This run uses the ASAP7 PDK with modified .lib files. The gates' delay, capacitance and power values were changed, so the results differ from those of the original ASAP7. The other PDK files (.lef, .gds, wire RC) are unchanged.

$ cat src/rtl/boa_pkg.sv
// -----------------------------------------------------------------------------
// boa_pkg
// Shared types and helpers for the boa32 core.
//
// Contents:
//   boa_arb_owner_t  owner of a shared port (none / fetch / data)
//   BOA_STREAK_W     width of the arbiter streak counter
//   boa_streak_inc   saturating increment of a streak counter
// -----------------------------------------------------------------------------
package boa_pkg;

  // Encoding is visible on the m_owner debug port: 0 none, 1 fetch, 2 data.
  typedef enum logic [1:0] {
    ARB_NONE = 2'd0,
    ARB_P    = 2'd1,
    ARB_D    = 2'd2
  } boa_arb_owner_t;

  localparam int unsigned BOA_STREAK_W = 4;

  typedef logic [BOA_STREAK_W-1:0] boa_streak_t;

  localparam boa_streak_t BOA_STREAK_SAT = '1;

  // Saturates at all-ones so an unlimited configuration never wraps back to 0.
  function automatic boa_streak_t boa_streak_inc(input boa_streak_t v);
    return (v == BOA_STREAK_SAT) ? v : v + boa_streak_t'(1);
  endfunction

endpackage : boa_pkg

$ cat src/rtl/boa_arb_pick.sv
// -----------------------------------------------------------------------------
// boa_arb_pick
// Combinational two-way pick between a fetch (P) and a data (D) requester.
// Used only when the port is not locked; the caller handles ownership.
//
// The "default" side wins a tie unless it has already been granted
// streak_max times in a row while the other side waited, in which case the
// other side wins once.
//
// Parameters:
//   streak_max  consecutive default-side grants allowed while the other waits
//               (1..15), 0 disables the limiter
//   p_first     1: fetch is the default side, 0: data is the default side
//
// Ports:
//   p_pend   in   fetch request pending
//   d_pend   in   data request pending
//   streak   in   current streak count
//   pick     out  chosen owner (ARB_NONE when nothing is pending)
// -----------------------------------------------------------------------------
module boa_arb_pick
  import boa_pkg::*;
#(
  parameter int unsigned streak_max = 4,
  parameter bit          p_first    = 1'b0
) (
  input  logic           p_pend,
  input  logic           d_pend,
  input  boa_streak_t    streak,
  output boa_arb_owner_t pick
);

  localparam boa_arb_owner_t DEF_SIDE   = p_first ? ARB_P : ARB_D;
  localparam boa_arb_owner_t OTHER_SIDE = p_first ? ARB_D : ARB_P;
  localparam bit             LIMITED    = (streak_max != 0);
  localparam boa_streak_t    LIMIT      = boa_streak_t'(streak_max);

  always_comb begin
    // NOTE: every always_comb output gets a default first so no path can
    // leave it unassigned and infer a latch.
    pick = ARB_NONE;
    if (p_pend && d_pend) begin
      if (LIMITED && (streak == LIMIT)) begin
        pick = OTHER_SIDE;
      end else begin
        pick = DEF_SIDE;
      end
    end else if (p_pend) begin
      pick = ARB_P;
    end else if (d_pend) begin
      pick = ARB_D;
    end
  end

endmodule : boa_arb_pick

$ cat src/rtl/boa_mem_arbiter.sv
// -----------------------------------------------------------------------------
// boa_mem_arbiter
// Shares one memory port between the boa32 fetch (P) and data (D) buses.
// Request-to-target path is purely combinational; once a transaction has
// been presented and the target stalls, the grant is locked to that
// requester until the target completes it. A streak limiter stops the
// default-priority side from starving the other.
//
// Parameters:
//   streak_max  default-side grants allowed in a row while the other waits
//               (1..15), 0 = no limit
//   p_first     1: fetch has default priority, 0: data has default priority
//
// Ports:
//   clk, rst_n                  clock, async active-low reset
//   p_re, p_addr                fetch request (word address)
//   p_rdata, p_ready            fetch response
//   d_re, d_we, d_addr, d_wdata data request (byte write enables)
//   d_rdata, d_ready            data response
//   m_re, m_we, m_addr, m_wdata target request
//   m_rdata, m_ready            target response
//   m_owner                     debug: current selection (0 none, 1 P, 2 D)
// -----------------------------------------------------------------------------
module boa_mem_arbiter
  import boa_pkg::*;
#(
  parameter int unsigned streak_max = 4,
  parameter bit          p_first    = 1'b0
) (
  input  logic        clk,
  input  logic        rst_n,

  input  logic        p_re,
  input  logic [29:0] p_addr,
  output logic [31:0] p_rdata,
  output logic        p_ready,

  input  logic        d_re,
  input  logic [3:0]  d_we,
  input  logic [29:0] d_addr,
  input  logic [31:0] d_wdata,
  output logic [31:0] d_rdata,
  output logic        d_ready,

  output logic        m_re,
  output logic [3:0]  m_we,
  output logic [29:0] m_addr,
  output logic [31:0] m_wdata,
  input  logic [31:0] m_rdata,
  input  logic        m_ready,

  output logic [1:0]  m_owner
);

  localparam boa_arb_owner_t DEF_SIDE = p_first ? ARB_P : ARB_D;

  boa_arb_owner_t own_q;
  boa_streak_t    streak_q;

  logic           p_req;
  logic           d_req;
  logic           other_pend;
  boa_arb_owner_t pick;
  boa_arb_owner_t sel;
  logic           sel_ready;

  // Fetch is read-only; a data write with d_re low is still a request.
  assign p_req = p_re;
  assign d_req = d_re | (|d_we);

  // Pending flag of the side the limiter protects.
  assign other_pend = p_first ? d_req : p_req;

  boa_arb_pick #(
    .streak_max (streak_max),
    .p_first    (p_first)
  ) u_pick (
    .p_pend (p_req),
    .d_pend (d_req),
    .streak (streak_q),
    .pick   (pick)
  );

  // A locked owner overrides the pick until its transaction completes.
  assign sel       = (own_q != ARB_NONE) ? own_q : pick;
  assign sel_ready = m_ready && (sel != ARB_NONE);

  // ---------------------------------------------------------------------------
  // Forwarding
  // ---------------------------------------------------------------------------
  logic        fwd_re;
  logic [3:0]  fwd_we;
  logic [29:0] fwd_addr;
  logic [31:0] fwd_wdata;

  always_comb begin
    fwd_re    = 1'b0;
    fwd_we    = '0;
    fwd_addr  = '0;
    fwd_wdata = '0;
    unique case (sel)
      ARB_P: begin
        fwd_re   = p_re;
        fwd_addr = p_addr;
      end
      ARB_D: begin
        fwd_re    = d_re;
        fwd_we    = d_we;
        fwd_addr  = d_addr;
        fwd_wdata = d_wdata;
      end
      default: ;
    endcase
  end

  // Outputs are gated by rst_n so they drop the moment reset asserts,
  // without waiting for the registers or a clock edge.
  assign m_re    = fwd_re & rst_n;
  assign m_we    = fwd_we & {4{rst_n}};
  assign m_addr  = fwd_addr & {30{rst_n}};
  assign m_wdata = fwd_wdata & {32{rst_n}};
  assign m_owner = sel & {2{rst_n}};

  assign p_ready = sel_ready && (sel == ARB_P) && rst_n;
  assign d_ready = sel_ready && (sel == ARB_D) && rst_n;

  assign p_rdata = m_rdata;
  assign d_rdata = m_rdata;

  // ---------------------------------------------------------------------------
  // Lock and streak state
  // ---------------------------------------------------------------------------
  // NOTE: sequential state is written with non-blocking assignments so every
  // register samples pre-edge values regardless of statement order.
  always_ff @(posedge clk or negedge rst_n) begin
    if (!rst_n) begin
      own_q    <= ARB_NONE;
      streak_q <= '0;
    end else begin
      // Only a stalled transaction locks; zero-wait ones re-arbitrate next
      // cycle with no bubble.
      if ((sel != ARB_NONE) && !m_ready) begin
        own_q <= sel;
      end else begin
        own_q <= ARB_NONE;
      end

      if (sel_ready) begin
        if ((sel == DEF_SIDE) && other_pend) begin
          streak_q <= boa_streak_inc(streak_q);
        end else begin
          streak_q <= '0;
        end
      end
    end
  end

  // ---------------------------------------------------------------------------
  // Protocol checks: the locked requester must hold its request stable.
  // ---------------------------------------------------------------------------
  a_p_hold : assert property (
    @(posedge clk) disable iff (!rst_n)
      (own_q == ARB_P) |-> ($stable(p_re) && $stable(p_addr))
  );

  a_d_hold : assert property (
    @(posedge clk) disable iff (!rst_n)
      (own_q == ARB_D) |-> ($stable(d_re) && $stable(d_we) &&
                            $stable(d_addr) && $stable(d_wdata))
  );

endmodule : boa_mem_arbiter

$ cat config.mk
export PLATFORM = asap7
export DESIGN_NAME = boa_mem_arbiter
export DESIGN_NICKNAME = d
export VERILOG_FILES = /design/src/rtl/boa_pkg.sv /design/src/rtl/boa_arb_pick.sv /design/src/rtl/boa_mem_arbiter.sv
export SDC_FILE = /design/constraint.sdc
export NUM_CORES = 1
export LEC_CHECK = 0
export ABC_AREA = 0
export BC_NLDM_LIB_FILES = /design/modified/asap7sc7p5t_AO_RVT_FF_nldm_211120.lib /design/modified/asap7sc7p5t_INVBUF_RVT_FF_nldm_220122.lib /design/modified/asap7sc7p5t_OA_RVT_FF_nldm_211120.lib /design/modified/asap7sc7p5t_SIMPLE_RVT_FF_nldm_211120.lib /design/modified/asap7sc7p5t_SEQ_RVT_FF_nldm_220123.lib
export BUFFER_PORTS_ARGS = -buffer_cell BUFx4_ASAP7_75t_R
export CAP_MARGIN = 0
export CORE_MARGIN = 1
export CORE_UTILIZATION = 30
export CORNER = BC
export CTS_CLUSTER_SIZE = 28
export DETAILED_ROUTE_END_ITERATION = 10
export PLACE_DENSITY = 0.95
export SYNTH_ARGS = -nofsm -noshare
export SYNTH_HDL_FRONTEND = slang
export SYNTH_SLANG_ARGS = --single-unit
$ cat constraint.sdc
# times in ps, capacitances in fF
create_clock -name clk -period 270 [get_ports clk]
set_clock_uncertainty 20 [all_clocks]
set_input_delay 54 -clock clk [delete_from_list [all_inputs] [get_ports clk]]
set_output_delay 54 -clock clk [all_outputs]
set_load 0.5 [all_outputs]
$ cat asap7_excerpts/config.mk
# From asap7/config.mk (excerpt)
# The design's config.mk overrides what is set with ?=.
export DONT_USE_CELLS          = *x1p*_ASAP7* *xp*_ASAP7*
export DONT_USE_CELLS          += SDF* ICG*
export IO_PLACER_H             ?= M4
export IO_PLACER_V             ?= M5
export MIN_ROUTING_LAYER       ?= M2
export MIN_CLK_ROUTING_LAYER   ?= M4
export MAX_ROUTING_LAYER       ?= M7
$ cat asap7_excerpts/tech.lef
# From asap7/lef/asap7_tech_1x_201209.lef (excerpt)
LAYER M2
  TYPE ROUTING ;
  DIRECTION HORIZONTAL ;
  WIDTH 0.018 ;
  PITCH 0.045 0.036 ;
END M2
LAYER M3
  TYPE ROUTING ;
  DIRECTION VERTICAL ;
  PITCH 0.036 ;
  WIDTH 0.018 ;
END M3
LAYER M4
  TYPE ROUTING ;
  DIRECTION HORIZONTAL ;
  PITCH 0.048 ;
  WIDTH 0.024 ;
END M4
LAYER M5
  TYPE ROUTING ;
  DIRECTION VERTICAL ;
  PITCH 0.048 ;
  WIDTH 0.024 ;
END M5
LAYER M6
  TYPE ROUTING ;
  DIRECTION HORIZONTAL ;
  PITCH 0.064 ;
  WIDTH 0.032 ;
END M6
LAYER M7
  TYPE ROUTING ;
  DIRECTION VERTICAL ;
  PITCH 0.064 ;
  WIDTH 0.032 ;
  TYPE ROUTING ;
  DIRECTION VERTICAL ;
END M7
# From asap7/lef/asap7sc7p5t_28_R_1x_220121a.lef (excerpt)
SITE asap7sc7p5t
  CLASS CORE ;
  SIZE 0.054 BY 0.270 ;
END asap7sc7p5t
$ cat asap7_excerpts/setRC.tcl
# From asap7/setRC.tcl (excerpt)
# kohm/um and fF/um, for estimates until the routed wires are extracted.
set_layer_rc -layer M2 -resistance 4.62311E-02 -capacitance 1.84542E-01
set_layer_rc -layer M3 -resistance 3.63251E-02 -capacitance 1.53955E-01
set_layer_rc -layer M4 -resistance 2.03083E-02 -capacitance 1.89434E-01
set_layer_rc -layer M5 -resistance 1.93005E-02 -capacitance 1.71593E-01
set_layer_rc -layer M6 -resistance 1.18619E-02 -capacitance 1.76146E-01
set_layer_rc -layer M7 -resistance 1.25311E-02 -capacitance 1.47030E-01
set_wire_rc -signal -resistance 3.23151E-02 -capacitance 1.73323E-01
set_wire_rc -clock -resistance 5.13971E-02 -capacitance 1.44549E-01
$ cat asap7_excerpts/modified/cells.lib
/* modified .lib: these are not the original PDK's values */
/* Excerpt of the modified library that the flow read. It holds, for a selection of cell families,
   the type with the most instances after synthesis (run 1). Some cells of the worst setup path
   after synthesis (run 1) are included. Some of that path's arcs have their delay table, with only
   the index points near the path's slews and loads. Where several tables fit an arc's edges, the
   slowest sets its delay; tables that set no delay on this path are left out. The other tables are
   samples, cut to their first index points. All files have the units and conditions of the first.
   Other cells, attributes and tables are omitted. */
/* /design/modified/asap7sc7p5t_AO_RVT_FF_nldm_211120.lib (modified) */
library (asap7sc7p5t_AO_RVT_FF_nldm_211120) {
  delay_model : table_lookup;
  capacitive_load_unit (1,ff);
  leakage_power_unit : "1pW";
  time_unit : "1ps";
  voltage_unit : "1V";
  nom_voltage : 0.77;
  lu_table_template (delay_template_7x7_x1) {
    variable_1 : input_net_transition;
    variable_2 : total_output_net_capacitance;
  }
  power_lut_template (power_template_7x7_x1) {
    variable_1 : input_transition_time;
    variable_2 : total_output_net_capacitance;
  }
  cell (AO32x1_ASAP7_75t_R) {
    area : 0.11664;
    leakage_power () {
      value : 62.408;
    }
    pin (Y) {
      direction : output;
      function : "(A1 * A2 * A3) + (B1 * B2)";
      max_capacitance : 46.08;
      internal_power () {
        related_pin : "B2";
        when : "(!A1 * !A2 * !A3 * B1)";
        rise_power (power_template_7x7_x1) {
          index_1 ("5, 10, 20");
          index_2 ("0.72, 1.44, 2.88");
          values ( \
            "0.150947, 0.156439, 0.16267", \
            "0.146652, 0.151759, 0.157943", \
            "0.14245, 0.144312, 0.151342" \
          );
        }
      }
    }
    pin (A1) {
      direction : input;
      capacitance : 0.555933;
      rise_capacitance : 0.551033;
      fall_capacitance : 0.555933;
    }
    pin (A2) {
      direction : input;
      capacitance : 0.469737;
      rise_capacitance : 0.469737;
      fall_capacitance : 0.466388;
    }
    pin (A3) {
      direction : input;
      capacitance : 0.517448;
      rise_capacitance : 0.517448;
      fall_capacitance : 0.513832;
    }
    pin (B1) {
      direction : input;
      capacitance : 0.485909;
      rise_capacitance : 0.485159;
      fall_capacitance : 0.485909;
    }
    pin (B2) {
      direction : input;
      capacitance : 0.443089;
      rise_capacitance : 0.443089;
      fall_capacitance : 0.437955;
    }
  }
  cell (AO32x2_ASAP7_75t_R) {
    area : 0.13122;
    pin (Y) {
      direction : output;
      function : "(A1 * A2 * A3) + (B1 * B2)";
      max_capacitance : 92.16;
      timing () {
        related_pin : "B1";
        timing_sense : positive_unate;
        timing_type : combinational;
        when : "(A1 * A2 * !A3 * B2)";
        cell_rise (delay_template_7x7_x1) {
          index_1 ("5, 10, 20");
          index_2 ("1.44, 2.88, 5.76");
          values ( \
            "16.3495, 18.7721, 22.724", \
            "17.5036, 19.9373, 23.8465", \
            "19.7702, 22.1813, 26.1174" \
          );
        }
      }
    }
    pin (A1) {
      direction : input;
      capacitance : 0.561922;
      rise_capacitance : 0.557314;
      fall_capacitance : 0.561922;
    }
    pin (A2) {
      direction : input;
      capacitance : 0.469544;
      rise_capacitance : 0.469544;
      fall_capacitance : 0.466521;
    }
    pin (A3) {
      direction : input;
      capacitance : 0.517215;
      rise_capacitance : 0.517215;
      fall_capacitance : 0.513595;
    }
    pin (B1) {
      direction : input;
      capacitance : 0.487359;
      rise_capacitance : 0.487359;
      fall_capacitance : 0.487201;
    }
    pin (B2) {
      direction : input;
      capacitance : 0.443631;
      rise_capacitance : 0.443631;
      fall_capacitance : 0.438858;
    }
  }
}
/* /design/modified/asap7sc7p5t_INVBUF_RVT_FF_nldm_220122.lib (modified) */
library (asap7sc7p5t_INVBUF_RVT_FF_nldm_211120) {
  lu_table_template (delay_template_7x7_x1) {
    variable_1 : input_net_transition;
    variable_2 : total_output_net_capacitance;
  }
  power_lut_template (power_template_7x7_x1) {
    variable_1 : input_transition_time;
    variable_2 : total_output_net_capacitance;
  }
  cell (BUFx2_ASAP7_75t_R) {
    area : 0.0729;
    leakage_power () {
      value : 51.3174;
    }
    pin (Y) {
      direction : output;
      function : "A";
      max_capacitance : 92.16;
      internal_power () {
        related_pin : "A";
        rise_power (power_template_7x7_x1) {
          index_1 ("5, 10");
          index_2 ("1.44, 2.88");
          values ( \
            "0.283887, 0.296842", \
            "0.275389, 0.28667" \
          );
        }
      }
    }
    pin (A) {
      direction : input;
      capacitance : 0.594353;
      rise_capacitance : 0.594353;
      fall_capacitance : 0.594007;
    }
  }
  cell (BUFx6f_ASAP7_75t_R) {
    area : 0.1458;
    pin (Y) {
      direction : output;
      function : "A";
      max_capacitance : 184.32;
      timing () {
        related_pin : "A";
        timing_sense : positive_unate;
        timing_type : combinational;
        cell_rise (delay_template_7x7_x1) {
          index_1 ("5, 10, 20, 40");
          index_2 ("2.88, 5.76, 11.52");
          values ( \
            "11.9622, 13.7798, 16.9229", \
            "13.6481, 15.4565, 18.5723", \
            "16.3607, 18.1901, 21.3194", \
            "20.0771, 21.9577, 25.1654" \
          );
        }
      }
    }
    pin (A) {
      direction : input;
      capacitance : 1.37315;
      rise_capacitance : 1.37315;
      fall_capacitance : 1.36951;
    }
  }
  cell (INVx1_ASAP7_75t_R) {
    area : 0.04374;
    leakage_power () {
      value : 14.6773;
    }
    pin (Y) {
      direction : output;
      function : "!A";
      max_capacitance : 46.08;
      timing () {
        related_pin : "A";
        timing_sense : negative_unate;
        timing_type : combinational;
        cell_rise (delay_template_7x7_x1) {
          index_1 ("5, 10, 20");
          index_2 ("0.72, 1.44");
          values ( \
            "4.83918, 6.67921", \
            "6.21629, 8.24607", \
            "8.16516, 10.8613" \
          );
        }
      }
    }
    pin (A) {
      direction : input;
      capacitance : 0.752088;
      rise_capacitance : 0.752046;
      fall_capacitance : 0.752088;
    }
  }
}
/* /design/modified/asap7sc7p5t_OA_RVT_FF_nldm_211120.lib (modified) */
library (asap7sc7p5t_OA_RVT_FF_nldm_211120) {
  lu_table_template (delay_template_7x7_x1) {
    variable_1 : input_net_transition;
    variable_2 : total_output_net_capacitance;
  }
  cell (OAI21x1_ASAP7_75t_R) {
    area : 0.11664;
    leakage_power () {
      value : 52.1975;
    }
    pin (Y) {
      direction : output;
      function : "(!A1 * !A2) + (!B)";
      max_capacitance : 46.08;
      timing () {
        related_pin : "A1";
        timing_sense : negative_unate;
        timing_type : combinational;
        cell_rise (delay_template_7x7_x1) {
          index_1 ("5, 10");
          index_2 ("0.72, 1.44, 2.88");
          values ( \
            "6.09928, 7.63203, 10.5976", \
            "7.30362, 8.81232, 11.787" \
          );
        }
      }
    }
    pin (A1) {
      direction : input;
      capacitance : 1.33835;
      rise_capacitance : 1.33835;
      fall_capacitance : 1.32291;
    }
    pin (A2) {
      direction : input;
      capacitance : 1.16523;
      rise_capacitance : 1.16382;
      fall_capacitance : 1.16523;
    }
    pin (B) {
      direction : input;
      capacitance : 1.4892;
      rise_capacitance : 1.48853;
      fall_capacitance : 1.4892;
    }
  }
}
/* /design/modified/asap7sc7p5t_SIMPLE_RVT_FF_nldm_211120.lib (modified) */
library (asap7sc7p5t_SIMPLE_RVT_FF_nldm_250407) {
  lu_table_template (delay_template_7x7) {
    variable_1 : input_net_transition;
    variable_2 : total_output_net_capacitance;
  }
  power_lut_template (power_template_7x7) {
    variable_1 : input_transition_time;
    variable_2 : total_output_net_capacitance;
  }
  cell (AND3x1_ASAP7_75t_R) {
    area : 0.08748;
    cell_leakage_power : 29.017;
    leakage_power () {
      value : 29.017;
    }
    pin (Y) {
      direction : output;
      function : "(A * B * C)";
      max_capacitance : 46.08;
      timing () {
        related_pin : "A";
        timing_sense : positive_unate;
        timing_type : combinational;
        cell_rise (delay_template_7x7) {
          index_1 ("5, 10");
          index_2 ("0.72, 1.44");
          values ( \
            "10.9034, 12.6755", \
            "11.7726, 13.5349" \
          );
        }
      }
      internal_power () {
        related_pin : "C";
        rise_power (power_template_7x7) {
          index_1 ("5, 10, 20");
          index_2 ("0.72, 1.44, 2.88");
          values ( \
            "0.351261, 0.3608, 0.372311", \
            "0.340904, 0.35034, 0.361887", \
            "0.331294, 0.337467, 0.347753" \
          );
        }
      }
    }
    pin (A) {
      direction : input;
      capacitance : 0.640256;
      rise_capacitance : 0.639374;
      fall_capacitance : 0.640256;
    }
    pin (B) {
      direction : input;
      capacitance : 0.600198;
      rise_capacitance : 0.600198;
      fall_capacitance : 0.58925;
    }
    pin (C) {
      direction : input;
      capacitance : 0.632509;
      rise_capacitance : 0.632509;
      fall_capacitance : 0.620808;
    }
  }
  cell (NAND2x1_ASAP7_75t_R) {
    area : 0.08748;
    cell_leakage_power : 40.1625;
    leakage_power () {
      value : 40.1625;
    }
    pin (Y) {
      direction : output;
      function : "(!A) + (!B)";
      max_capacitance : 46.08;
      timing () {
        related_pin : "B";
        timing_sense : negative_unate;
        timing_type : combinational;
        cell_rise (delay_template_7x7) {
          index_1 ("10, 20, 40, 80");
          index_2 ("0.72, 1.44, 2.88");
          values ( \
            "6.08702, 7.73478, 10.8344", \
            "7.83604, 10.0152, 13.4665", \
            "10.3972, 13.2522, 17.7831", \
            "14.2347, 17.994, 23.9337" \
          );
        }
      }
    }
    pin (A) {
      direction : input;
      capacitance : 1.1653;
      rise_capacitance : 1.1653;
      fall_capacitance : 1.12893;
    }
    pin (B) {
      direction : input;
      capacitance : 1.16699;
      rise_capacitance : 1.16526;
      fall_capacitance : 1.16699;
    }
  }
  cell (NOR2x1_ASAP7_75t_R) {
    area : 0.08748;
    cell_leakage_power : 22.019;
    leakage_power () {
      value : 22.019;
    }
    pin (Y) {
      direction : output;
      function : "(!A * !B)";
      max_capacitance : 46.08;
      timing () {
        related_pin : "A";
        timing_sense : negative_unate;
        timing_type : combinational;
        cell_rise (delay_template_7x7) {
          index_1 ("5, 10, 20");
          index_2 ("0.72, 1.44, 2.88");
          values ( \
            "7.34494, 9.38989, 13.3896", \
            "8.66425, 10.7745, 14.7941", \
            "10.3639, 12.8799, 17.3464" \
          );
        }
      }
    }
    pin (A) {
      direction : input;
      capacitance : 1.27464;
      rise_capacitance : 1.23172;
      fall_capacitance : 1.27464;
    }
    pin (B) {
      direction : input;
      capacitance : 1.2919;
      rise_capacitance : 1.2919;
      fall_capacitance : 1.28961;
    }
  }
  cell (OR2x2_ASAP7_75t_R) {
    area : 0.08748;
    pin (Y) {
      direction : output;
      function : "(A) + (B)";
      max_capacitance : 92.16;
      timing () {
        related_pin : "B";
        timing_sense : positive_unate;
        timing_type : combinational;
        cell_rise (delay_template_7x7) {
          index_1 ("5, 10, 20");
          index_2 ("1.44, 2.88");
          values ( \
            "16.904, 19.8416", \
            "18.8038, 21.7357", \
            "22.2741, 25.2027" \
          );
        }
      }
    }
    pin (A) {
      direction : input;
      capacitance : 0.602825;
      rise_capacitance : 0.589587;
      fall_capacitance : 0.602825;
    }
    pin (B) {
      direction : input;
      capacitance : 0.600644;
      rise_capacitance : 0.600644;
      fall_capacitance : 0.600045;
    }
  }
  cell (OR3x1_ASAP7_75t_R) {
    area : 0.08748;
    cell_leakage_power : 34.2191;
    leakage_power () {
      value : 34.2191;
    }
    pin (Y) {
      direction : output;
      function : "(A) + (B) + (C)";
      max_capacitance : 46.08;
    }
    pin (A) {
      direction : input;
      capacitance : 0.68638;
      rise_capacitance : 0.68638;
      fall_capacitance : 0.68509;
    }
    pin (B) {
      direction : input;
      capacitance : 0.643846;
      rise_capacitance : 0.631533;
      fall_capacitance : 0.643846;
    }
    pin (C) {
      direction : input;
      capacitance : 0.678581;
      rise_capacitance : 0.664821;
      fall_capacitance : 0.678581;
    }
  }
  cell (OR5x1_ASAP7_75t_R) {
    area : 0.11664;
    pin (Y) {
      direction : output;
      function : "(A) + (B) + (C) + (D) + (E)";
      max_capacitance : 46.08;
      timing () {
        related_pin : "E";
        timing_sense : positive_unate;
        timing_type : combinational;
        cell_fall (delay_template_7x7) {
          index_1 ("5, 10, 20");
          index_2 ("1.44, 2.88, 5.76");
          values ( \
            "43.3543, 49.7938, 60.4199", \
            "44.3889, 50.842, 61.4601", \
            "46.21, 52.6541, 63.2564" \
          );
        }
      }
    }
    pin (A) {
      direction : input;
      capacitance : 0.595707;
      rise_capacitance : 0.595707;
      fall_capacitance : 0.593708;
    }
    pin (B) {
      direction : input;
      capacitance : 0.548602;
      rise_capacitance : 0.536638;
      fall_capacitance : 0.548602;
    }
    pin (C) {
      direction : input;
      capacitance : 0.546498;
      rise_capacitance : 0.533953;
      fall_capacitance : 0.546498;
    }
    pin (D) {
      direction : input;
      capacitance : 0.546924;
      rise_capacitance : 0.533405;
      fall_capacitance : 0.546924;
    }
    pin (E) {
      direction : input;
      capacitance : 0.589731;
      rise_capacitance : 0.575352;
      fall_capacitance : 0.589731;
    }
  }
  cell (TIEHIx1_ASAP7_75t_R) {
    area : 0.04374;
    cell_leakage_power : 0.510259;
    leakage_power () {
      value : 0.510259;
    }
    pin (H) {
      direction : output;
      function : "1";
    }
  }
  cell (XOR2x2_ASAP7_75t_R) {
    area : 0.16038;
    cell_leakage_power : 107.25;
    leakage_power () {
      value : 107.25;
    }
    pin (Y) {
      direction : output;
      function : "(A * !B) + (!A * B)";
      max_capacitance : 92.16;
      timing () {
        related_pin : "A";
        timing_sense : non_unate;
        timing_type : combinational;
        cell_rise (delay_template_7x7) {
          index_1 ("5, 10, 20");
          index_2 ("1.44, 2.88");
          values ( \
            "17.6032, 19.5733", \
            "18.7214, 20.6946", \
            "20.666, 22.6409" \
          );
        }
      }
    }
    pin (A) {
      direction : input;
      capacitance : 1.00578;
      rise_capacitance : 0.927906;
      fall_capacitance : 1.00578;
    }
    pin (B) {
      direction : input;
      capacitance : 1.09256;
      rise_capacitance : 1.09256;
      fall_capacitance : 1.08595;
    }
  }
}
/* /design/modified/asap7sc7p5t_SEQ_RVT_FF_nldm_220123.lib (modified) */
library (asap7sc7p5t_SEQ_RVT_FF_nldm_220123) {
  lu_table_template (delay_template_7x7) {
    variable_1 : input_net_transition;
    variable_2 : total_output_net_capacitance;
  }
  cell (DFFASRHQNx1_ASAP7_75t_R) {
    area : 0.37908;
    leakage_power () {
      value : 72.455;
    }
    pin (QN) {
      direction : output;
      function : "IQN";
      max_capacitance : 46.08;
      timing () {
        related_pin : "CLK";
        timing_sense : non_unate;
        timing_type : rising_edge;
        cell_rise (delay_template_7x7) {
          index_1 ("5, 10");
          index_2 ("0.72, 1.44");
          values ( \
            "24.7524, 27.1188", \
            "25.7675, 28.1407" \
          );
        }
      }
    }
    pin (CLK) {
      direction : input;
      capacitance : 0.518247;
      rise_capacitance : 0.518247;
      fall_capacitance : 0.518047;
    }
    pin (D) {
      direction : input;
      capacitance : 0.642132;
      rise_capacitance : 0.642132;
      fall_capacitance : 0.639126;
    }
    pin (RESETN) {
      direction : input;
      capacitance : 0.826996;
      rise_capacitance : 0.826996;
      fall_capacitance : 0.824312;
    }
    pin (SETN) {
      direction : input;
      capacitance : 1.19939;
      rise_capacitance : 1.19697;
      fall_capacitance : 1.19939;
    }
    ff (IQN,IQNN) {
      clear : "!SETN";
      clocked_on : "CLK";
      next_state : "!D";
      preset : "!RESETN";
    }
  }
}
(results with the modified .lib)
Word-level counts from Yosys, hierarchy flattened
Index checks and enable logic that the tools add are counted.

operators by class
  bitwise operators = 6
  add/subtract/negate cells = 1
  reduce and logical (&&, ||, !) cells = 13
  equality and inequality tests = 5
  mux-type cells = 12

operator list
  cell                                                             count
  30-bit case mux with 2 select lines                              1
  32-bit bitwise AND                                               1
  32-bit 2-to-1 mux                                                1
  30-bit bitwise AND                                               1
  2-bit 2-to-1 mux                                                 6
  4-bit 2-to-1 mux                                                 3
  1-bit logical AND                                                8
  4-bit by 1-bit adder with 4-bit output, second input constant    1
  4-bit bitwise AND                                                1
  4-bit by 3-bit == test with 1-bit output, second input constant  1
  4-bit == test, second input constant                             1
  2-bit nonzero test                                               2
  4-bit OR reduction                                               1
  2-bit bitwise AND                                                1
  2-bit by 1-bit == test with 1-bit output, second input constant  1
  2-bit == test, second input constant                             1
  2-bit != test, second input constant                             1
  1-bit case mux with 2 select lines                               1
  2-bit AND reduction                                              1
  1-bit bitwise AND                                                1
  1-bit zero test                                                  1
  1-bit bitwise OR                                                 1

word-level totals
  bits in registers = 6
  output and inout bits = 135
  input port bits = 133

Logic depth before layout (Yosys ltp)
Gate-level depths: netlist (run 1).

  word-level depth = 10
  depth in mapped cells = 7

Cells and area by module
From an unflattened synthesis (run 1), not the netlist that was laid out.

second synthesis, totals
  cell total of the unflattened synthesis = 194
  area, all modules = 19.085 µm²

modules (own cells, without submodules)
  module           cells an instance  area each (µm²)  instances
  boa_mem_arbiter  189                18.677           1
  boa_arb_pick     5                  0.408            1

Worst setup path before layout (run 1)
No wires, ideal clock.

  path kind = input -> output
  from = input d_we[3]
  to = output m_addr[27]
  slack = 2.6 ps
  stages = 6
  arrival = 193.4 ps
  required time = 196.0 ps
  cell sequence = OR5x1 NAND2x1 OR2x2 AO32x2 BUFx6f AO32x2

on the way
  cells in the longest elaborated chain, start to end = 9
  elaborated cells between the ends (all ways) = 11

RTL lines
  element                                                                    line                    RTL
  start, declared                                                            boa_mem_arbiter.sv:39   input logic [3:0] d_we,
  4-bit OR reduction *                                                       boa_mem_arbiter.sv:69   assign d_req = d_re | (|d_we);
  1-bit bitwise OR *                                                         boa_mem_arbiter.sv:69
  2-bit 2-to-1 mux                                                           boa_arb_pick.sv:50      end else if (d_pend) begin
  2-bit 2-to-1 mux                                                           boa_arb_pick.sv:48      end else if (p_pend) begin
  2-bit 2-to-1 mux *                                                         boa_arb_pick.sv:42      if (p_pend && d_pend) begin
  2-bit 2-to-1 mux *                                                         boa_mem_arbiter.sv:85   assign sel = (own_q != ARB_NONE) ? own_q : pick;
  2-bit == test or 2-bit by 1-bit == test with 1-bit output (tied branches)  boa_mem_arbiter.sv:101  unique case (sel)
  30-bit case mux with 2 select lines *                                      boa_mem_arbiter.sv:101
  30-bit bitwise AND *                                                       boa_mem_arbiter.sv:120  assign m_addr = fwd_addr & {30{rst_n}};
  end, declared                                                              boa_mem_arbiter.sv:47   output logic [29:0] m_addr,

Every way passes the cells marked *; elsewhere a longest branch is shown, timed or not.

Final worst setup path (run 1)
  from = input d_we[3]
  to = output m_wdata[24]

on the way
  cells in the longest elaborated chain, start to end = 9
  elaborated cells between the ends (all ways) = 10

RTL lines
  element               line                    RTL
  4-bit OR reduction *  boa_mem_arbiter.sv:69
  1-bit bitwise OR *    boa_mem_arbiter.sv:69
  2-bit 2-to-1 mux      boa_arb_pick.sv:50
  2-bit 2-to-1 mux      boa_arb_pick.sv:48
  2-bit 2-to-1 mux *    boa_arb_pick.sv:42
  2-bit 2-to-1 mux *    boa_mem_arbiter.sv:85
  2-bit == test *       boa_mem_arbiter.sv:101
  32-bit 2-to-1 mux *   boa_mem_arbiter.sv:101
  32-bit bitwise AND *  boa_mem_arbiter.sv:121  assign m_wdata = fwd_wdata & {32{rst_n}};
  end, declared         boa_mem_arbiter.sv:48   output logic [31:0] m_wdata,

Marked as above.

Cells and area after synthesis (run 1), for the excerpt's cell types
cells by type
  cell                           count  area (µm²)
  BUFx2                          78     5.686
  AND3x1                         42     3.674
  AO32x1                         30     3.499
  INVx1                          9      0.394
  DFFASRHQNx1                    6      2.274
  NAND2x1                        5      0.437
  BUFx6f                         3      0.437
  OAI21x1                        3      0.350
  NOR2x1                         3      0.262
  OR3x1                          3      0.262
  AO32x2                         2      0.262
  OR5x1                          2      0.233
  XOR2x2                         1      0.160
  OR2x2                          1      0.087
  TIEHIx1                        1      0.044
  types not in the excerpt (11)  17     1.808
  total                          206    19.873

Worst setup path after synthesis (run 1), arc by arc
No wires, ideal clock.

launch
  path kind = input -> output
  input arrival = 54.0 ps

arc by arc
  cell     pins     edge in and out  input transition (ps)  fanout  output load (fF)  cell delay (ps)
  OR5x1    E -> Y   fall -> fall     0.0                    3       2.60              47.5
  NAND2x1  B -> Y   fall -> rise     26.5                   3       2.58              14.1
  OR2x2    B -> Y   rise -> rise     17.3                   4       2.13              22.8
  AO32x2   B1 -> Y  rise -> rise     12.4                   4       4.60              22.8
  BUFx6f   A -> Y   rise -> rise     16.0                   10      4.93              16.6
  AO32x2   B1 -> Y  rise -> rise     9.1                    1       0.50              15.7

at the end point
  arrival = 193.4 ps
  required time = 196.0 ps
  slack = 2.6 ps

(results with the modified .lib)
==> impl_metrics.ini, run 1 <==
[status]
status = complete, but fails checks
violations = negative setup slack

[sta]
worst_pin_slew_ps = 66.5
finalCritPeriodShare = 1.09
slew_headroom = 0.792
drv_slew = 0
rsz0062_at_grt = yes
finalHoldViolCount = 0
postLayoutSetupSlackWorst_ps = -24.7
final.min_clock_period_ps = 295
fmax_mhz = 3390
setup_viol = 69
setup_tns_ps = -1403

[grt]
grt_usage = 0.109
overflow = 0
grt_max_degree = 55
grt_pass1_wl_mm = 1.40
first_global_vias = 2584

[drt]
wl_m4_um = 185
dr_wl_m3_um = 383
route.vias.total = 2722
drt_drc_violations_left = 0
first_pass_iters = 4
drt-total-wl_um = 986
dr.first_iter.drc_count = 87
antenna_left = 0
wl_m2_um = 276
wl_per_cell_um = 2.61
via_per_inst = 7.20

[placed_design]
dp_hpwl_um = 743
gp_congestion = 0.582
io_buffer_count = 171

[hold_path]
min_path_cells = 2
hp-class = flop to flop

[pwr]
cellLeakagePower_nw = 15.4
peakVddDrop_uv = 1370
power_w = 0.000258
power_density_mw_per_mm2 = 7060

[logic_synthesis]
synth_area_um2 = 19.9
synth-seq-area-share = 0.114
yosysWarningCount = 1
synth_seq_cells = 6
netlist_instances = 206
synth_cell_types = 26
synth.avg_cell_area_um2 = 0.0965

[clock_tree]
root_buffer = BUFx2
cts_made_buffers = 3
clock_latency_ps = 29
cts.sinks = 6
postCtsHoldBufs = 0
clock_path_buffers = 2
cts_tree = built
clk_pin_slew_worst_paths_ps = 10
htreeDepth = 1

[cells_and_area]
fin_nets = 455
area_delta_synth_final_pct = 84.1
fin_util = 0.577
antenna-diode-count = 0
drive_above_1_share = 0.634
nFillCells = 296

[worst_setup_path]
critPathKind = input pin to output pin
arrival_ps = 221
path_max_fanout = 9
setup.worst_path.end_class = output pin
worstRegToRegCells = 5
cpPeakStageDelay_ps = 42
crit_chain = BUFx4 > OR5x1 > INVx1 > AOI221x1 > BUFx6f > BUFx4f > AND3x1 > BUFx4
slowest_stage = OR5x1
start_kind = input pin
cp_common_cell = BUFx4
critPathRequiredTime_ps = 196

[floorplan]
die_height_um = 10.1
num_rows = 29
die_x_um = 10.1
pin_count = 268
coreArea_um2 = 63.4
dieArea_um2 = 103
initial_utilization = 0.313

[job]
cap_viol_max_count = 0
[per-stage QoR]
| step | hold WS (ps) | cells | cell area, µm² | worst slack, ps |
|---|---|---|---|---|
| 2_1_floorplan | 15.8 | 211 | 20.1 | 2.57 |
| 3_3_place_gp | 18.0 | 362 | 33.5 | -37.1 |
| 3_5_place_dp | 18.6 | 362 | 33.5 | -40.6 |
| 4_1_cts | 18.9 | 376 | 36.3 | -25.0 |
| 5_1_grt | 19.8 | 378 | 36.6 | -30.8 |
| 6_report | 18.4 | 378 | 36.6 | -24.7 |
[layout by cell type (no fill, tap or decap), types with 2 or more instances in the layout]
cell	Yosys	final
DFFASRHQNx1	6	6
BUFx6f	3	14
TIEHIx1	1	6
AO21x1	4	4
OAI21x1	3	3
BUFx3	3	4
BUFx4	0	114
BUFx2	78	3
AO32x2	2	4
OR3x1	3	3
NOR2x1	3	3
NAND2x1	5	5
AND3x1	42	42
BUFx4f	0	55
AO32x1	30	30
INVx1	9	9
OR5x1	2	2
AND2x2	2	2
[worst max-delay path: cells and delay by family]
family / cells / cell delay (ps)
buf+inv: 5 / 93
simple gates: 2 / 52
compound gates: 1 / 19
[path summary, 6_finish.rpt]
path                             start           to  slack (ps)
min reg2reg                   own_q[0]     own_q[0]          18
min in group asynchronous        rst_n     own_q[0]          36
min                           own_q[0]     own_q[0]          18
max                            d_we[3]  m_wdata[24]         -25
max reg2reg                streak_q[0]  streak_q[1]          66
max in group asynchronous        rst_n  streak_q[1]         182
[registers in the layout (all words and copies together), names as in the netlist]
register,flops
streak_q,4
own_q,2
[repair_timing]
item | CTS | global route
endpoints found under the hold margin | 0 | 0
pin swaps | 43 | 5
setup endpoints to repair | 70 | 70
setup buffers | 1 | 1
gates resized for setup | 85 | 2
cloned | 10 | 1
[power breakdown]
| group | leakage (nW) | internal (W) | switching [W] | total, W |
|---|---|---|---|---|
| clock network | 0.0770 | 0.0000185 | 0.0000120 | 0.0000305 |
| registers | 0.245 | 0.0000235 | 0.00000668 | 0.0000302 |
| logic | 15.1 | 0.000145 | 0.0000521 | 0.000197 |
| total | 15.4 | 0.000187 | 0.0000707 | 0.000258 |
[area by class of cell]
| type | count | area [µm²] | area share |
|---|---|---|---|
| clock buffer | 3 | 0.219 | 0.00598 |
| tap | 58 | 1.69 | 0.0462 |
| tie | 6 | 0.262 | 0.00717 |
| timing repair buffer | 188 | 20.7 | 0.566 |
| sequential | 6 | 2.27 | 0.0622 |
| inverter | 9 | 0.394 | 0.0108 |
| multi-input combinational | 108 | 11.0 | 0.302 |
[kinds of logic (layout without fill, tap and decap cells)]
kind of cell           Yosys count  in the layout  synth area share
AO/OA/AOI/OAI                   43             45             0.253
XOR/XNOR                         1              1           0.00807
buffers and inverters           93            200             0.341
flip-flops                       6              6             0.114
other                            1              6           0.00220
AND/OR/NAND/NOR                 62             62             0.281
[cells in the mapped netlist]
master       instances  area share
BUFx2               78        0.29
AND3x1              42        0.18
AO32x1              30        0.18
INVx1                9       0.020
DFFASRHQNx1          6        0.11
NAND2x1              5       0.022
AO21x1               4       0.018
BUFx3                3       0.013
BUFx6f               3       0.022
NOR2x1               3       0.013
OAI21x1              3       0.018
OR3x1                3       0.013
AND2x2               2      0.0088
AO32x2               2       0.013
OR5x1                2       0.012
AND4x1               1      0.0051
AND4x2               1      0.0059
AND5x1               1      0.0059
AOI221x1             1       0.010
OA211x2              1      0.0059
OA21x2               1      0.0051
OAI22x1              1      0.0073
OR2x2                1      0.0044
OR4x2                1      0.0059
TIEHIx1              1      0.0022
XOR2x2               1      0.0081
[metal layers]
layer / vias to the layer above / track usage / part of all wire
M1: 925 / - / -
M2: 1310 / 0.202 / 0.28
M3: 296 / 0.195 / 0.39
M4: 163 / 0.0677 / 0.19
M5: 28 / 0.0723 / 0.14
M6: 0 / 0.00914 / 0.0071
M7: - / 0 / 0
(Power assumes the default switching activity.)
==> run 2: changes to the inputs <==
- SKIP_LAST_GASP: not set -> 1
- clock period: 270 -> 300 ps (I/O delays scaled with it)
(results with the modified .lib)
==> run 2 against run 1 <==
Net effect:
- the run still ends with negative setup slack unresolved
- clock power is 10% lower
- first-iteration DRC count up 9.2%
- worst hold slack improved by 0.11 ps
- cell count down 0.53%
- clock-buffer cell count is the same
- register-to-register slack better by 31 ps
- routed wire length decreased by 4.8%
- flip-flop and latch count stayed put
- non-clock buffer count down 1
- sequential power fell by 10%
- largest cell class unchanged
==> impl_metrics.ini, run 2 (synthesis results as in run 1) <==
[floorplan]
die_x_um = 10.1
num_rows = 29
coreArea_um2 = 63.4
initial_utilization = 0.313
die_height_um = 10.1
dieArea_um2 = 103
pin_count = 268

[cells_and_area]
fin_util = 0.569
register_area_um2 = 2.27
fin_nets = 453
multiInputGateArea_um2 = 10.9
largest_reg_flops = 4
stdcell_count = 376
nFillCells = 298
area_delta_synth_final_pct = 81.6
reg_top3 = streak_q x4, own_q x2
antenna-diode-count = 0
final_common_cell = BUFx4
layout_common_cells = 121 x BUFx4, 48 x BUFx4f, 42 x AND3x1, 30 x AO32x1, 11 x BUFx6f
top_register = streak_q
drive_above_1_share = 0.632

[sta]
final.min_clock_period_ps = 305
setup_viol = 47
finalHoldViolCount = 0
drv_slew = 0
postLayoutSetupSlackWorst_ps = -5.09
finalCritPeriodShare = 1.02
setup_tns_ps = -127
worst_pin_slew_ps = 101
slew_headroom = 0.685
rsz0062_at_grt = yes
fmax_mhz = 3280

[worst_setup_path]
path_max_fanout = 6
critPathKind = input pin to output pin
critPathRequiredTime_ps = 220
setup.worst_path.end_class = output pin
arrival_ps = 225
start_kind = input pin

[clock_tree]
postCtsHoldBufs = 0
clock_latency_ps = 29
clk_pin_slew_worst_paths_ps = 10
htreeDepth = 1
clock_path_buffers = 2
cts_made_buffers = 3
cts_tree = built
root_buffer = BUFx2
cts.sinks = 6

[drt]
drt_drc_violations_left = 0
antenna_left = 0
drt-total-wl_um = 939
wl_per_cell_um = 2.50
first_pass_iters = 3
via_per_inst = 7.10
route.vias.total = 2671
dr.first_iter.drc_count = 95

[pwr]
power_density_mw_per_mm2 = 6360
power_w = 0.000230
peakVddDrop_uv = 1110
cellLeakagePower_nw = 14.9

[grt]
grt_pass1_wl_mm = 1.33
overflow = 0
first_global_vias = 2499
grt_usage = 0.104
grt_max_degree = 55

[hold_path]
hp-class = flop to flop

[status]
violations = negative setup slack
status = complete, but fails checks

[job]
cap_viol_max_count = 0

[placed_design]
gp_congestion = 0.566
pre_cts_ws_ps = -21.6
io_buffer_count = 171
dp_cells = 363
dp_hpwl_um = 746
run 2: cell types whose count changed in the layout (fill, tap and decap cells not counted), sizes merged:
cell  change
AO32      -1
BUF       -1
run 2: path summary, 6_finish.rpt:
check / from / endpoint / slack (ps) / cells past startpoint
min in group asynchronous: rst_n / own_q[0] / 53 / 2
max in group asynchronous: rst_n / streak_q[3] / 190 / 2
max reg2reg: streak_q[0] / streak_q[2] / 97 / 5
min reg2reg: own_q[0] / own_q[0] / 18 / 2
max: d_re / m_addr[27] / -5 / 8
min: own_q[0] / own_q[0] / 18 / 2
run 2: per-stage QoR:
stage | hold WS (ps) | cell area, µm²
floorplan | 15.8 | 20.1
global placement | 17.9 | 33.5
detailed placement | 18.3 | 33.5
CTS | 18.5 | 35.8
global route | 19.6 | 36.1
finish | 18.5 | 36.1
run 2: worst max-delay path, cell delays in order:
cell      delay [ps]
BUFx6f            10
OR5x1             49
INVx1             14
AOI221x1          16
BUFx3             25
BUFx6f            17
AO32x2            20
BUFx6f            12
run 2: metal layers:
metal	share of wire	wire length, µm	vias to the layer above	GRT usage
M1	-	-	917	-
M2	0.27	253	1303	0.177
M3	0.39	367	267	0.185
M4	0.19	176	156	0.0726
M5	0.14	134	28	0.0773
M6	0.0075	7	0	0.00914
M7	0	0	-	0
run 2: area by class of cell:
type	count	share of cell area
Tap cell	58	0.0469
Tie cell	6	0.00727
Multi-Input combinational cell	107	0.302
Timing Repair Buffer	187	0.564
Inverter	9	0.0109
Clock buffer	3	0.00606
Sequential cell	6	0.0630
run 2: repair_timing:
action / in CTS / in global routing
setup endpoints to repair: 69 / 68
setup buffers: 3 / 0
cloned: 7 / 0
pin swaps: 33 / 13
gates resized for setup: 59 / 16
run 2: power breakdown:
part / internal, W / switching, W
Clock: 0.0000167 / 0.0000107
Sequential: 0.0000212 / 0.00000588
Combinational: 0.000130 / 0.0000454
